--- src/rtl/gbc_capture_sync.sv ---
// gbc_capture_sync
//
// Captures the raw Game Boy Color LCD bus in the pixel clock domain. The
// controls and the pixel shade are resynchronised, and edges are detected
// on the synchronised copies. Accepted pixels become single-cycle VRAM
// write strobes. Each strobe carries a linear 160x144 address and an
// RGB332 colour.
//
// Ports
//   i_clkPixel         pixel clock; every flop runs on its rising edge
//   i_reset            asynchronous active-high reset
//   i_gbcDCLK          raw dot clock; pixel is valid on its falling edge
//   i_gbcCLS           raw line pulse; a rising edge starts a line
//   i_gbcSPS           raw frame pulse; a rising edge starts a frame
//   i_gbcPixelData     raw 3-bit pixel shade
//   o_vramWriteAddr    linear write address, y*H_PIXELS + x
//   o_vramWriteData    RGB332 colour
//   o_vramWriteEnable  one-cycle strobe per accepted pixel
//   o_frameStart       one-cycle pulse per accepted frame start
//   o_locked           high while the capture is tracking a frame
//   o_lineError        (GBC_LINE_CHECK_EN only) sticky flag. It is set when
//                      a completed line did not carry exactly H_PIXELS dots.
//
// Optional feature macro: GBC_LINE_CHECK_EN
//
// Latency: a raw DCLK fall produces a strobe SYNC_STAGES+2 clocks later.
// The breakdown is SYNC_STAGES synchroniser flops, one registered-event
// stage and the output register. SYNC_STAGES must be at least 2.

module gbc_capture_sync #(
  parameter int H_PIXELS    = 160,
  parameter int V_PIXELS    = 144,
  parameter int ADDR_WIDTH  = 15,
  parameter int SYNC_STAGES = 2
) (
  input  logic                  i_clkPixel,
  input  logic                  i_reset,
  input  logic                  i_gbcDCLK,
  input  logic                  i_gbcCLS,
  input  logic                  i_gbcSPS,
  input  logic [2:0]            i_gbcPixelData,
  output logic [ADDR_WIDTH-1:0] o_vramWriteAddr,
  output logic [7:0]            o_vramWriteData,
  output logic                  o_vramWriteEnable,
  output logic                  o_frameStart,
  output logic                  o_locked
`ifdef GBC_LINE_CHECK_EN
  ,
  output logic                  o_lineError
`endif
);

  // x must be able to hold H_PIXELS, because it parks there once a line is full.
  // y must be able to hold V_PIXELS, because it saturates there after the last line.
  localparam int X_W = $clog2(H_PIXELS + 1);
  localparam int Y_W = $clog2(V_PIXELS + 1);

  typedef enum logic {
    S_WAIT_FRAME,
    S_FRAME
  } state_t;

  function automatic logic [7:0] rgb332(input logic [2:0] d);
    return {d, d, d[2:1]};
  endfunction

  logic [SYNC_STAGES-1:0] dclk_sync;
  logic [SYNC_STAGES-1:0] cls_sync;
  logic [SYNC_STAGES-1:0] sps_sync;
  logic [2:0]             data_sync [SYNC_STAGES];
  logic                   dclk_hist;
  logic                   cls_hist;
  logic                   sps_hist;

  logic                   dclk_fall;
  logic                   cls_rise;
  logic                   sps_rise;

  logic                   dclk_fall_p0;
  logic                   cls_rise_p0;
  logic                   sps_rise_p0;
  logic [2:0]             data_p0;

  state_t                 state_q;
  state_t                 state_d;
  logic [X_W-1:0]         x_q;
  logic [X_W-1:0]         x_d;
  logic [Y_W-1:0]         y_q;
  logic [Y_W-1:0]         y_d;
  logic [ADDR_WIDTH-1:0]  row_base_q;
  logic [ADDR_WIDTH-1:0]  row_base_d;
  logic                   first_line_q;
  logic                   first_line_d;
  logic                   we_d;
  logic                   fs_d;
  logic [ADDR_WIDTH-1:0]  addr_d;
  logic [7:0]             data_d;
  logic [X_W-1:0]         x_eff;
  logic [Y_W-1:0]         y_eff;
  logic [ADDR_WIDTH-1:0]  base_eff;

  // ---- synchroniser stages: raw pins -> sync chains + edge history ----
  always_ff @(posedge i_clkPixel or posedge i_reset) begin
    if (i_reset) begin
      dclk_sync <= '0;
      cls_sync  <= '0;
      sps_sync  <= '0;
      for (int i = 0; i < SYNC_STAGES; i++) data_sync[i] <= '0;
      dclk_hist <= 1'b0;
      cls_hist  <= 1'b0;
      sps_hist  <= 1'b0;
    end else begin
      dclk_sync    <= {dclk_sync[SYNC_STAGES-2:0], i_gbcDCLK};
      cls_sync     <= {cls_sync[SYNC_STAGES-2:0],  i_gbcCLS};
      sps_sync     <= {sps_sync[SYNC_STAGES-2:0],  i_gbcSPS};
      data_sync[0] <= i_gbcPixelData;
      for (int i = 1; i < SYNC_STAGES; i++) data_sync[i] <= data_sync[i-1];
      dclk_hist    <= dclk_sync[SYNC_STAGES-1];
      cls_hist     <= cls_sync[SYNC_STAGES-1];
      sps_hist     <= sps_sync[SYNC_STAGES-1];
    end
  end

  assign dclk_fall = dclk_hist & ~dclk_sync[SYNC_STAGES-1];
  assign cls_rise  = ~cls_hist & cls_sync[SYNC_STAGES-1];
  assign sps_rise  = ~sps_hist & sps_sync[SYNC_STAGES-1];

  // ---- p0: registered events, data taken alongside the DCLK fall ----
  always_ff @(posedge i_clkPixel or posedge i_reset) begin
    if (i_reset) begin
      dclk_fall_p0 <= 1'b0;
      cls_rise_p0  <= 1'b0;
      sps_rise_p0  <= 1'b0;
      data_p0      <= '0;
    end else begin
      dclk_fall_p0 <= dclk_fall;
      cls_rise_p0  <= cls_rise;
      sps_rise_p0  <= sps_rise;
      data_p0      <= data_sync[SYNC_STAGES-1];
    end
  end

  // ---- p1: frame/line tracking and write strobe generation ----
  always_ff @(posedge i_clkPixel or posedge i_reset) begin
    if (i_reset) begin
      state_q           <= S_WAIT_FRAME;
      x_q               <= '0;
      y_q               <= '0;
      row_base_q        <= '0;
      first_line_q      <= 1'b0;
      o_vramWriteEnable <= 1'b0;
      o_frameStart      <= 1'b0;
      o_vramWriteAddr   <= '0;
      o_vramWriteData   <= '0;
    end else begin
      state_q           <= state_d;
      x_q               <= x_d;
      y_q               <= y_d;
      row_base_q        <= row_base_d;
      first_line_q      <= first_line_d;
      o_vramWriteEnable <= we_d;
      o_frameStart      <= fs_d;
      o_vramWriteAddr   <= addr_d;
      o_vramWriteData   <= data_d;
    end
  end

  always_comb begin
    state_d      = state_q;
    x_d          = x_q;
    y_d          = y_q;
    row_base_d   = row_base_q;
    first_line_d = first_line_q;
    we_d         = 1'b0;
    fs_d         = 1'b0;
    addr_d       = o_vramWriteAddr;
    data_d       = o_vramWriteData;
    x_eff        = x_q;
    y_eff        = y_q;
    base_eff     = row_base_q;

    case (state_q)
      S_WAIT_FRAME: begin
        if (sps_rise_p0) begin
          state_d      = S_FRAME;
          x_d          = '0;
          y_d          = '0;
          row_base_d   = '0;
          first_line_d = 1'b1;
          fs_d         = 1'b1;
        end
      end
      S_FRAME: begin
        if (sps_rise_p0) begin
          x_d          = '0;
          y_d          = '0;
          row_base_d   = '0;
          first_line_d = 1'b1;
          fs_d         = 1'b1;
        end else begin
          // A line start is applied before a pixel arriving in the same
          // cycle, so that pixel lands at x=0 of the new line.
          if (cls_rise_p0) begin
            x_eff        = '0;
            first_line_d = 1'b0;
            if (!first_line_q && (y_q < Y_W'(V_PIXELS))) begin
              y_eff    = y_q + Y_W'(1);
              base_eff = row_base_q + ADDR_WIDTH'(H_PIXELS);
            end
          end
          if (dclk_fall_p0 && (x_eff < X_W'(H_PIXELS)) && (y_eff < Y_W'(V_PIXELS))) begin
            we_d   = 1'b1;
            addr_d = base_eff + ADDR_WIDTH'(x_eff);
            data_d = rgb332(data_p0);
            x_eff  = x_eff + X_W'(1);
          end
          x_d        = x_eff;
          y_d        = y_eff;
          row_base_d = base_eff;
        end
      end
      default: state_d = S_WAIT_FRAME;
    endcase
  end

  assign o_locked = (state_q == S_FRAME);

`ifdef GBC_LINE_CHECK_EN
  // Counts every DCLK fall (accepted or dropped) since the last line start.
  logic [7:0] line_cnt_q;
  logic [7:0] line_cnt_d;
  logic       line_err_d;

  always_comb begin
    line_cnt_d = line_cnt_q;
    line_err_d = o_lineError;
    if (sps_rise_p0) begin
      line_cnt_d = '0;
    end else if (state_q == S_FRAME) begin
      if (cls_rise_p0) begin
        if (!first_line_q && (line_cnt_q != 8'(H_PIXELS))) line_err_d = 1'b1;
        line_cnt_d = '0;
      end
      if (dclk_fall_p0 && (line_cnt_d != 8'hFF)) line_cnt_d = line_cnt_d + 8'd1;
    end
  end

  always_ff @(posedge i_clkPixel or posedge i_reset) begin
    if (i_reset) begin
      line_cnt_q  <= '0;
      o_lineError <= 1'b0;
    end else begin
      line_cnt_q  <= line_cnt_d;
      o_lineError <= line_err_d;
    end
  end
`endif

endmodule

--- config.mk ---
export PLATFORM = asap7
export DESIGN_NAME = gbc_capture_sync
export DESIGN_NICKNAME = d
export VERILOG_FILES = /design/src/rtl/gbc_capture_sync.sv
export SDC_FILE = /design/constraint.sdc
export NUM_CORES = 1
export LEC_CHECK = 0
export ABC_CLOCK_PERIOD_IN_PS = 370
export BUFFER_PORTS_ARGS = -buffer_cell BUFx2_ASAP7_75t_R
export CELL_PAD_IN_SITES_DETAIL_PLACEMENT = 0
export CELL_PAD_IN_SITES_GLOBAL_PLACEMENT = 1
export CORE_ASPECT_RATIO = 1.5
export CORE_MARGIN = 1
export CORE_UTILIZATION = 53
export CORNER = BC
export DETAILED_ROUTE_END_ITERATION = 8
export GPL_TIMING_DRIVEN = 0
export MAX_ROUTING_LAYER = M5
export PLACE_DENSITY_LB_ADDON = 0.1
export SYNTH_ARGS = -nofsm -noshare
export SYNTH_HDL_FRONTEND = slang
export SYNTH_SLANG_ARGS = --single-unit
export TNS_END_PERCENT = 100
--- constraint.sdc ---
# times in ps, capacitances in fF
create_clock -name i_clkPixel -period 370 [get_ports i_clkPixel]
set_clock_uncertainty 15 [all_clocks]
set_input_delay 18.5 -clock i_clkPixel [delete_from_list [all_inputs] [get_ports i_clkPixel]]
set_output_delay 18.5 -clock i_clkPixel [all_outputs]
set_load 0.5 [all_outputs]
==> results by group, run 1 <==
Logic synthesis
  • Top post-synthesis cells by area: DFFASRHQNx1, XNOR2x2, INVx1, NOR2x1, AND2x2
  • Post-synth top cells: DFFASRHQNx1, INVx1, NOR2x1
  • Most frequent cell after synthesis: DFFASRHQNx1
  • Mapped Area: 51.88 sq um
  • Synth Warn #: 1
  • Syn Area/Cell: 0.1558 sq um
  • Share of the synthesized area in the top cell type: 50.42%
  • Largest area contributor in the netlist: DFFASRHQNx1
  • Netlist cell types: 33
  • Sequential fraction of the synthesis area: 50.42%
  • #FFs+latches synth: 69
  • Primary FF master, synth: DFFASRHQNx1
  • Mapped Cells: 333
  • Async S/R FF share, synth: 100.0%

Timing
  • Setup TNS: 0 ps
  • Slew Limit Headroom: 64.33%
  • Max-slew violation count: 0
  • Setup violations, final: 0
  • Fmax: 3.683 GHz
  • Final Hold Fails: 0
  • RSZ-0062 raised after global routing: no
  • Tcrit/Tclk final: 73.39%
  • Final min period: 271.5 ps
  • Worst-Margin Slew: 114.2 ps

Clocking
  • Post-CTS Hold Buffers: 32
  • Clock sink total: 69
  • Deepest clock path buffer count: 2
  • CTS Buf Count: 9
  • # Post-CTS Setup Buffers: 0
  • Post-CTS sizing: 0
  • Root buf cell: BUFx4
  • Clock Latency Late Sink: 47 ps
  • Reg clk slew, reported paths: 18 ps
  • CTS tree: built
  • # H-tree levels: 3

Routing
  • WL per Instance: 1.475 um
  • DR vias/cell: 5.750
  • Post-DRT Antenna Nets: 0
  • DRC: 0
  • Drt pass-1 iters: 3
  • Vias: 3,283
  • DR iter-0 viols: 55
  • Final wirelength: 842 um

Worst setup path
  • Worst reg-to-reg path cell count: 6
  • Reg2reg end: o_vramWriteAddr[12]
  • Kind of cell adding the most delay to the critical path: simple AND/OR/NAND/NOR gates
  • CP Launch Type: flop
  • Crit end category: flop
  • Crit-path max cell delay: 59 ps
  • CP Data Required Time: 397 ps
  • Critical path type: flop to flop
  • Reg-to-Reg Start: y_q[4]
  • Worst path bufs/invs: 0
  • Crit path cell chain: AO31x2 > AND4x1 > XNOR2x2 > OR4x2 > OR5x1 > OA211x2
  • Critical path's slowest cell: DFFASRHQNx1
  • Critical path fanouts, max: 6
  • Data arrival, critical path: 298 ps
  • FF-to-FF setup slack: 98 ps

Global routing
  • First-pass GRT wire length: 1453 um
  • Vias in the first global route: 3,188
  • Largest net degree at the start of global routing: 37
  • Global route total overflow: 0
  • Total GRT Usage: 10.39%

Place
  • GPL Wtd Cong: 0.5717
  • IO Port Bufs: 33
  • Post-DP HPWL: 625.8 um

Pwr
  • Leak: 30.68 nW
  • Maximum vdd drop: 2.352 mV
  • PwrDens: 8689 nW/um^2
  • Total power: 0.5587 mW

Die
  • Die area: 142.2 sq um
  • Horiz. Die Dim: 10.08 um
  • Total core area: 95.59 sq um
  • # IOs: 34
  • Die Ht: 14.12 um
  • Initial Util: 54.27%
  • Row cnt: 44

Layout
  • NumNets Final: 486
  • N_diodes: 0
  • Area Overhead vs Synth: 23.95%
  • Layout cell share with drive strength beyond 1: 37.89%

Run
  • Max-cap violations: 0

Run status
  • Status: complete, no violations

Hold path
  • HP Class: input port to async pin
## metrics by stage
stage               hold WS [ps]  setup slack (ps)  utilization [%]  std cells  cell area, sq um
floorplan                 -6.472             114.5                -        401             54.85
global placement           4.561             103.9            62.58        522             59.82
CTS                        2.101             98.44            67.27        571             64.30
global route               1.607             90.53            67.27        571             64.30
detailed placement         4.629             102.1            62.93        523             60.16
finish                     1.615             98.46            67.27        571             64.30
## sequential cells by signal, indices dropped and copies added, names as in the netlist, 2 cells and up
name and count:
y_q 8, dclk_sync 2, data_p0 3, o_vramWriteAddr 15, o_vramWriteData 3, row_base_q 10, x_q 8, cls_sync 2
data_sync 6, sps_sync 2
## area by class of cell
cell class	count	area, sq um
multi-input cells	195	21.88
tie cells	69	3.018
clock inverters	5	0.4811
inverters	49	2.202
clock buffers	11	1.327
flip-flops and latches	69	26.16
well taps	88	2.566
repair buffers	66	5.059
fillers	536	31.29
plain buffers	19	1.604
## power by group
part | internal (mW) | switching, mW | total [mW]
Clock | 0.0980 | 0.110 | 0.208
Combinational | 0.0610 | 0.0567 | 0.118
Sequential | 0.221 | 0.0113 | 0.233
Total | 0.381 | 0.178 | 0.559
## cells in the final DEF, fill, tap and decap left out, types with 6 or more instances in the layout
cell type | Yosys | final
AO21x1 | 13 | 13
OA21x2 | 12 | 12
DFFASRHQNx1 | 69 | 69
XOR2x2 | 9 | 9
XNOR2x2 | 15 | 15
OR3x1 | 13 | 13
OAI21x1 | 9 | 9
OAI22x1 | 9 | 9
BUFx2 | 16 | 81
TIEHIx1 | 1 | 69
AND2x2 | 18 | 18
INVx1 | 47 | 46
NOR2x1 | 20 | 20
OR2x2 | 11 | 11
OA31x2 | 6 | 6
AND3x1 | 14 | 14
BUFx4 | 0 | 9
NAND2x1 | 18 | 18
## tightest hold or removal path: cells and delay by family
| family | cells | cell delay [ps] |
|---|---|---|
| buf+inv | 4 | 75 |
## kinds of logic after synthesis
| kind of cell | after synthesis | synth area share, % |
|---|---|---|
| buffers and inverters | 68 | 7.307 |
| DFF | 69 | 50.42 |
| xor gates and xnor gates | 24 | 7.420 |
| and+or+nand+nor | 113 | 20.71 |
| other | 1 | 0.08432 |
| AOI/OAI and AO/OA | 58 | 14.05 |
## metal layers
metal,wire length (um),track usage (%)
M4,54,2.358
M5,23,2.710
M7,0,-
M6,0,-
M3,465,17.86
M2,298,15.67
## worst max path at each step
| stage | start | to | slack, ps | cells past startpoint |
|---|---|---|---|---|
| floorplan | y_q[4] | o_vramWriteAddr[12] | 114 | 6 |
| global placement | y_q[1] | o_vramWriteAddr[11] | 104 | 8 |
| detailed placement | y_q[1] | o_vramWriteAddr[11] | 102 | 8 |
| CTS | y_q[1] | o_vramWriteAddr[11] | 98 | 8 |
| global route | y_q[1] | o_vramWriteAddr[11] | 91 | 8 |
| finish | y_q[4] | o_vramWriteAddr[12] | 98 | 6 |
Power figures use the tool's default switching activity.
==> run 2, diff against run 1 <==
--- a/config.mk
+++ b/config.mk
@@ -5,13 +5,13 @@
 export SDC_FILE = /design/constraint.sdc
 export NUM_CORES = 1
 export LEC_CHECK = 0
-export ABC_CLOCK_PERIOD_IN_PS = 370
+export ABC_CLOCK_PERIOD_IN_PS = 250
 export BUFFER_PORTS_ARGS = -buffer_cell BUFx2_ASAP7_75t_R
 export CELL_PAD_IN_SITES_DETAIL_PLACEMENT = 0
 export CELL_PAD_IN_SITES_GLOBAL_PLACEMENT = 1
 export CORE_ASPECT_RATIO = 1.5
 export CORE_MARGIN = 1
-export CORE_UTILIZATION = 53
+export CORE_UTILIZATION = 49
 export CORNER = BC
 export DETAILED_ROUTE_END_ITERATION = 8
 export GPL_TIMING_DRIVEN = 0
==> constraint.sdc (replaced) <==
# times in ps, capacitances in fF
create_clock -name i_clkPixel -period 250 [get_ports i_clkPixel]
set_clock_uncertainty 15 [all_clocks]
set_input_delay 12.5 -clock i_clkPixel [delete_from_list [all_inputs] [get_ports i_clkPixel]]
set_output_delay 12.5 -clock i_clkPixel [all_outputs]
set_load 0.5 [all_outputs]
==> results by group, run 2 (synthesized netlist as in run 1, its figures left out) <==
Run status
  • Status: complete, no violations

Pwr
  • Total power: 0.8045 mW (+44%)
  • Leak: 33.73 nW (+9.9%)
  • Clock power frac: 33.8% (-3.5 points)
  • Switching pwr: 0.2692 mW (+51%)
  • Combinational Power Share: 23.5% (+2.4 points)
  • Reg power frac: 42.7% (+1.0 points)
  • Maximum vdd drop: 2.983 mV (+27%)
  • Internal power: 0.5352 mW (+41%)
  • PwrDens: 12,050 nW/um^2 (+39%)
  • Sw Share: 33.47% (+1.6 points)

Global routing
  • Vias in the first global route: 3,285 (+3.0%)
  • M4 Use GR: 2.033% (-0.32 points)
  • Largest net degree at the start of global routing: 36 (-2.7%)
  • Grt M2 use: 15.04% (-0.63 points)
  • Most Used Layer, Global Route: M3
  • GR Util M3: 18.50% (+0.63 points)
  • Global route total overflow: 0 (unchanged)
  • Total GRT Usage: 10.41% (+0.022 points)
  • First-pass GRT wire length: 1539 um (+5.9%)

Layout
  • Max FFs per register: 15 (unchanged)
  • Most common cell after layout, fill and taps aside: BUFx2
  • Most frequent cells in the layout: BUFx2, DFFASRHQNx1, TIEHIx1, INVx1, BUFx3
  • Area Overhead vs Synth: 28.67%
  • Fin area: 66.75 sq um (+3.8%)
  • Layout cell share with drive strength beyond 1: 41.50% (+3.6 points)
  • Largest Register: o_vramWriteAddr
  • N_diodes: 0 (unchanged)
  • Largest regs: o_vramWriteAddr: 15 flops, row_base_q: 10 flops
  • Non-Filler Instances: 598 (+4.7%)
  • # fillers: 604 (+13%)
  • NumNets Final: 509 (+4.7%)

Worst setup path
  • Critical path fanouts, max: 7 (+1)
  • Crit-path max cell delay: 44 ps (-15 ps)
  • Crit path cell chain: BUFx6f > OR2x2 > AND5x1 > OA33x2 > OR4x2 > OR5x1 > OA211x2
  • Worst path bufs/invs: 1 (+1)
  • Kind of cell adding the most delay to the critical path: simple AND/OR/NAND/NOR gates
  • Critical path's slowest cell: DFFASRHQNx1
  • Crit end category: flop
  • CP Data Required Time: 278 ps (-119 ps)
  • Data arrival, critical path: 273 ps (-25 ps)
  • Critical path type: flop to flop
  • CP Launch Type: flop

Die
  • # IOs: 34 (unchanged)
  • Row cnt: 46 (+4.5%)
  • Die area: 151.9 sq um (+6.8%)
  • Die Ht: 14.60 um (+3.4%)
  • Total core area: 104.0 sq um (+8.8%)
  • Initial Util: 49.90% (-4.4 points)
  • Horiz. Die Dim: 10.40 um (+3.2%)

Timing
  • Final min period: 245.3 ps (-26.29 ps)
  • Fmax: 4.077 GHz (+11%)
  • Hold_ws: 0.5642 ps (-1.051 ps)
  • Setup WS post-layout: 4.744 ps (-93.71 ps)
  • RSZ-0062 raised after global routing: yes
  • Setup violations, final: 0 (unchanged)
  • Max-slew violation count: 0 (unchanged)
  • Final Hold Fails: 0 (unchanged)
  • Worst-Margin Slew: 91.74 ps (-22.42 ps)
  • Slew Limit Headroom: 71.33% (+7.0 points)
  • Tcrit/Tclk final: 98.10% (+25 points)

Routing
  • Post-DRT Antenna Nets: 0 (unchanged)
  • Final wirelength: 924 um (+9.7%)
  • Vias: 3,411 (+3.9%)
  • DR vias/cell: 5.704 (-0.79%)
  • Drt pass-1 iters: 3 (unchanged)
  • WL per Instance: 1.545 um (+4.8%)
  • DRC: 0 (unchanged)
  • DR iter-0 viols: 71 (+29%)

Clocking
  • CTS tree: built
  • Root buf cell: BUFx4
  • Reg clk slew, reported paths: 18 ps (about the same)
  • Clock sink total: 69 (unchanged)
  • Clock Latency Late Sink: 47 ps (about the same)
  • Deepest clock path buffer count: 2 (unchanged)
  • CTS Buf Count: 9 (unchanged)
  • # H-tree levels: 3 (unchanged)

Run
  • Max-cap violations: 0 (unchanged)

Place
  • Placed Cells: 527 (+0.76%)
  • Post-DP HPWL: 656.1 um (+4.8%)
  • Pre-CTS setup slack: -18.10 ps (-120.2 ps)
  • GPL Wtd Cong: 0.5955 (+4.2%)
  • DP Area: 60.27 sq um (+0.19%)
  • IO Port Bufs: 33 (unchanged)

Hold path
  • HP Class: input port to async pin
## run 2: routing by layer
metal,wire length (um),vias to the layer above,part of all wire [%]
M3,526,95,57
M5,26,0,2.8
M4,44,31,4.8
M2,326,1941,35
M7,0,-,0
M1,-,1344,-
M6,0,0,0
## run 2: final cells by class
type | count | area, sq um | share of cell area [%]
clock inverter | 6 | 0.5540 | 0.8301
buffer | 19 | 1.662 | 2.490
clock buffer | 10 | 0.9914 | 1.485
tie | 69 | 3.018 | 4.522
timing repair buffer | 89 | 7.159 | 10.73
sequential | 69 | 26.16 | 39.19
tap | 92 | 2.683 | 4.019
inverter | 49 | 2.216 | 3.320
multi-input combinational | 195 | 22.31 | 33.42
## run 2: worst paths after layout
check | from | endpoint | slack (ps) | cells after the start
max in group asynchronous | i_reset | row_base_q[10] | 162 | 6
worst max register to register | row_base_q[6] | o_vramWriteAddr[12] | 5 | 7
worst min register to register | data_sync[5] | data_sync[2] | 14 | 1
min in group i_clkPixel | i_gbcCLS | cls_sync[0] | 7 | 6
worst max-delay path | row_base_q[6] | o_vramWriteAddr[12] | 5 | 7
worst min-delay path | i_reset | x_q[1] | 0.6 | 5
## run 2: repair_timing
item	CTS	global route
gates resized for setup	5	4
setup buffers	16	5
hold buffers	34	0
pin swaps	4	2
endpoints found under the hold margin	40	0
endpoints found under the setup margin	14	10
## run 2: worst register-to-register path, stage delays in order, from the launching register on
cell	delay (ps)
DFFASRHQNx1	44
BUFx6f	18
OR2x2	17
AND5x1	21
OA33x2	32
OR4x2	39
OR5x1	29
OA211x2	26
## run 2: through the flow
step                util (%)  TNS [ps]
finish                 64.21         0
global route           64.21   -0.5747
CTS                    63.53         0
detailed placement     57.98    -99.59
global placement       57.66    -88.63
floorplan                  -         0
## run 2: power groups by stage
stage / clock, mW / combinational (mW) / sequential, mW
3_3_place_gp: 0 / 0.161 / 0.354
6_report: 0.272 / 0.189 / 0.344
2_1_floorplan: 0 / 0.124 / 0.352
5_1_grt: 0.291 / 0.200 / 0.345
4_1_cts: 0.277 / 0.187 / 0.344
3_5_place_dp: 0 / 0.165 / 0.353
==> run 3, diff against run 2 <==
--- a/config.mk
+++ b/config.mk
@@ -6,14 +6,14 @@
 export NUM_CORES = 1
 export LEC_CHECK = 0
 export ABC_CLOCK_PERIOD_IN_PS = 250
-export BUFFER_PORTS_ARGS = -buffer_cell BUFx2_ASAP7_75t_R
 export CELL_PAD_IN_SITES_DETAIL_PLACEMENT = 0
 export CELL_PAD_IN_SITES_GLOBAL_PLACEMENT = 1
 export CORE_ASPECT_RATIO = 1.5
 export CORE_MARGIN = 1
-export CORE_UTILIZATION = 49
+export CORE_UTILIZATION = 52
 export CORNER = BC
 export DETAILED_ROUTE_END_ITERATION = 8
+export DONT_BUFFER_PORTS = 1
 export GPL_TIMING_DRIVEN = 0
 export MAX_ROUTING_LAYER = M5
 export PLACE_DENSITY_LB_ADDON = 0.1
==> results by group, run 3 (synthesized netlist as in run 1, its figures left out) <==
Routing
  • Vias: 3,247 (-4.8%)
  • Drt pass-1 iters: 3 (unchanged)
  • DR vias/cell: 5.657 (-0.83%)
  • DR iter-0 viols: 48 (-32%)
  • Post-DRT Antenna Nets: 0 (unchanged)
  • Final wirelength: 865 um (-6.4%)
  • DRC: 0 (unchanged)
  • WL per Instance: 1.507 um (-2.5%)

Layout
  • NumNets Final: 487 (-4.3%)
  • Area Overhead vs Synth: 25.07%
  • Fin area: 64.88 sq um (-2.8%)
  • Max FFs per register: 15 (unchanged)
  • Layout cell share with drive strength beyond 1: 38.43% (-3.1 points)
  • # fillers: 523 (-13%)
  • Largest Register: o_vramWriteAddr
  • FF/Latch Area: 26.16 sq um (unchanged)
  • Largest regs: o_vramWriteAddr: 15 flops, row_base_q: 10 flops
  • N_diodes: 0 (unchanged)
  • Most frequent cells in the layout: DFFASRHQNx1, TIEHIx1, BUFx2, INVx1, BUFx3
  • Area of the multi-input gates: 22.06 sq um (-1.1%)

Timing
  • Fmax: 4.082 GHz (+0.10%)
  • RSZ-0062 raised after global routing: yes
  • Setup violations, final: 0 (unchanged)
  • Slew Limit Headroom: 68.83% (-2.5 points)
  • Max-slew violation count: 0 (unchanged)
  • Final Hold Fails: 0 (unchanged)
  • Tcrit/Tclk final: 98.00% (-0.10 points)
  • Final min period: 245.0 ps (-0.2547 ps)
  • Hold_ws: 6.223 ps (+5.659 ps)
  • Worst-Margin Slew: 99.76 ps (+8.015 ps)

Place
  • Post-DP HPWL: 614.2 um (-6.4%)
  • GPL Wtd Cong: 0.5747 (-3.5%)
  • DP Area: 57.81 sq um (-4.1%)
  • IO Port Bufs: 0 (-100%)

Pwr
  • Internal power: 0.5218 mW (-2.5%)
  • Leak: 32.49 nW (-3.7%)
  • Sw Share: 33.37% (-0.098 points)
  • Clock power frac: 34.5% (+0.7 points)
  • Switching pwr: 0.2613 mW (-2.9%)
  • Reg power frac: 43.8% (+1.1 points)
  • PwrDens: 12,070 nW/um^2 (+0.14%)
  • Maximum vdd drop: 2.827 mV (-5.3%)
  • Combinational Power Share: 21.7% (-1.8 points)

Clocking
  • Deepest clock path buffer count: 2 (unchanged)
  • Reg clk slew, reported paths: 18 ps (about the same)
  • Clock Latency Late Sink: 47 ps (about the same)
  • Root buf cell: BUFx4
  • CTS tree: built
  • Clock sink total: 69 (unchanged)
  • # H-tree levels: 3 (unchanged)
  • CTS Buf Count: 9 (unchanged)

Hold path
  • HP Class: input port to flop

Worst setup path
  • CP Data Required Time: 277 ps (about the same)
  • Data arrival, critical path: 272 ps (about the same)
  • Critical path type: flop to flop
  • Critical path fanouts, max: 5 (-2)
  • Crit end category: flop
  • CP Launch Type: flop

Die
  • Die area: 144.5 sq um (-4.8%)
  • # IOs: 34 (unchanged)
  • Row cnt: 45 (-2.2%)
  • Die Ht: 14.23 um (-2.5%)
  • Initial Util: 52.71% (+2.8 points)
  • Horiz. Die Dim: 10.16 um (-2.4%)
  • Total core area: 98.42 sq um (-5.3%)

Run
  • Max-cap violations: 0 (unchanged)

Global routing
  • Largest net degree at the start of global routing: 39 (+8.3%)
  • First-pass GRT wire length: 1434 um (-6.8%)
  • Global route total overflow: 0 (unchanged)
  • Vias in the first global route: 3,070 (-6.5%)
  • Total GRT Usage: 10.39% (-0.024 points)

Run status
  • Status: complete, no violations
[run 3: cell count changes in the layout (fill, tap and decap cells not counted), sizes merged]
cell / change
BUF: -22
[run 3: timing repair]
item                                    4_1_cts  5_1_grt
endpoints found under the hold margin        41        0
resized for setup                             4        2
pin swaps                                     4        2
setup buffers                                11       13
endpoints found under the setup margin       14        6
hold buffers                                 42        0
[run 3: power by group through the flow]
stage               Clock [mW]  Sequential, mW  Combinational (mW)
CTS                      0.274           0.344               0.158
finish                   0.270           0.343               0.170
detailed placement           0           0.353               0.138
global placement             0           0.354               0.135
global route             0.286           0.344               0.181
floorplan                    0           0.352               0.124
[run 3: final timing paths]
check | startpoint | end | slack (ps) | depth (start not counted)
worst min-delay path | i_gbcCLS | cls_sync[0] | 6 | 6
worst min register to register | data_sync[4] | data_sync[1] | 14 | 1
min in group asynchronous | i_reset | data_sync[4] | 12 | 7
max in group asynchronous | i_reset | row_base_q[9] | 176 | 6
worst max-delay path | y_q[7] | o_vramWriteAddr[12] | 5 | 7
worst max register to register | y_q[7] | o_vramWriteAddr[12] | 5 | 7
[run 3: through the flow]
step / instances / worst slack [ps] / total power [mW] / TNS (ps) / utilization, %
after floorplan: 401 / 0.2677 / 0.4754 / 0 / -
after global placement: 491 / -18.21 / 0.4890 / -91.30 / 58.40
after detailed placement: 492 / -17.74 / 0.4908 / -90.02 / 58.74
after CTS: 561 / 2.873 / 0.7762 / 0 / 64.58
after global routing: 574 / -2.202 / 0.8106 / -4.585 / 65.93
final: 574 / 4.999 / 0.7831 / 0 / 65.93
[run 3: worst max-delay path, stage by stage, from the launching register on]
cell and delay [ps]:
DFFASRHQNx1 48, AO31x2 29, AND5x2 34, BUFx3 18
NAND2x1 11, XNOR2x2 27, OR5x1 31, OA211x2 26
[run 3: final cells by class]
| type | instances | share of cell area, % |
|---|---|---|
| Tie cell | 69 | 4.652 |
| Inverter | 49 | 3.416 |
| Timing Repair Buffer | 67 | 8.629 |
| Tap cell | 90 | 4.045 |
| Clock buffer | 10 | 1.528 |
| Multi-Input combinational cell | 195 | 34.00 |
| Clock inverter | 6 | 0.8539 |
| Sequential cell | 69 | 40.31 |
| Buffer | 19 | 2.562 |
[run 3: per-layer routing]
layer  wire, um  vias up  GRT usage, %
M2          302     1799         15.81
M3          479      120         17.66
M4           56       27         2.298
M1            -     1301             -
M7            0        -             -
M5           27        0         2.955
M6            0        0             -
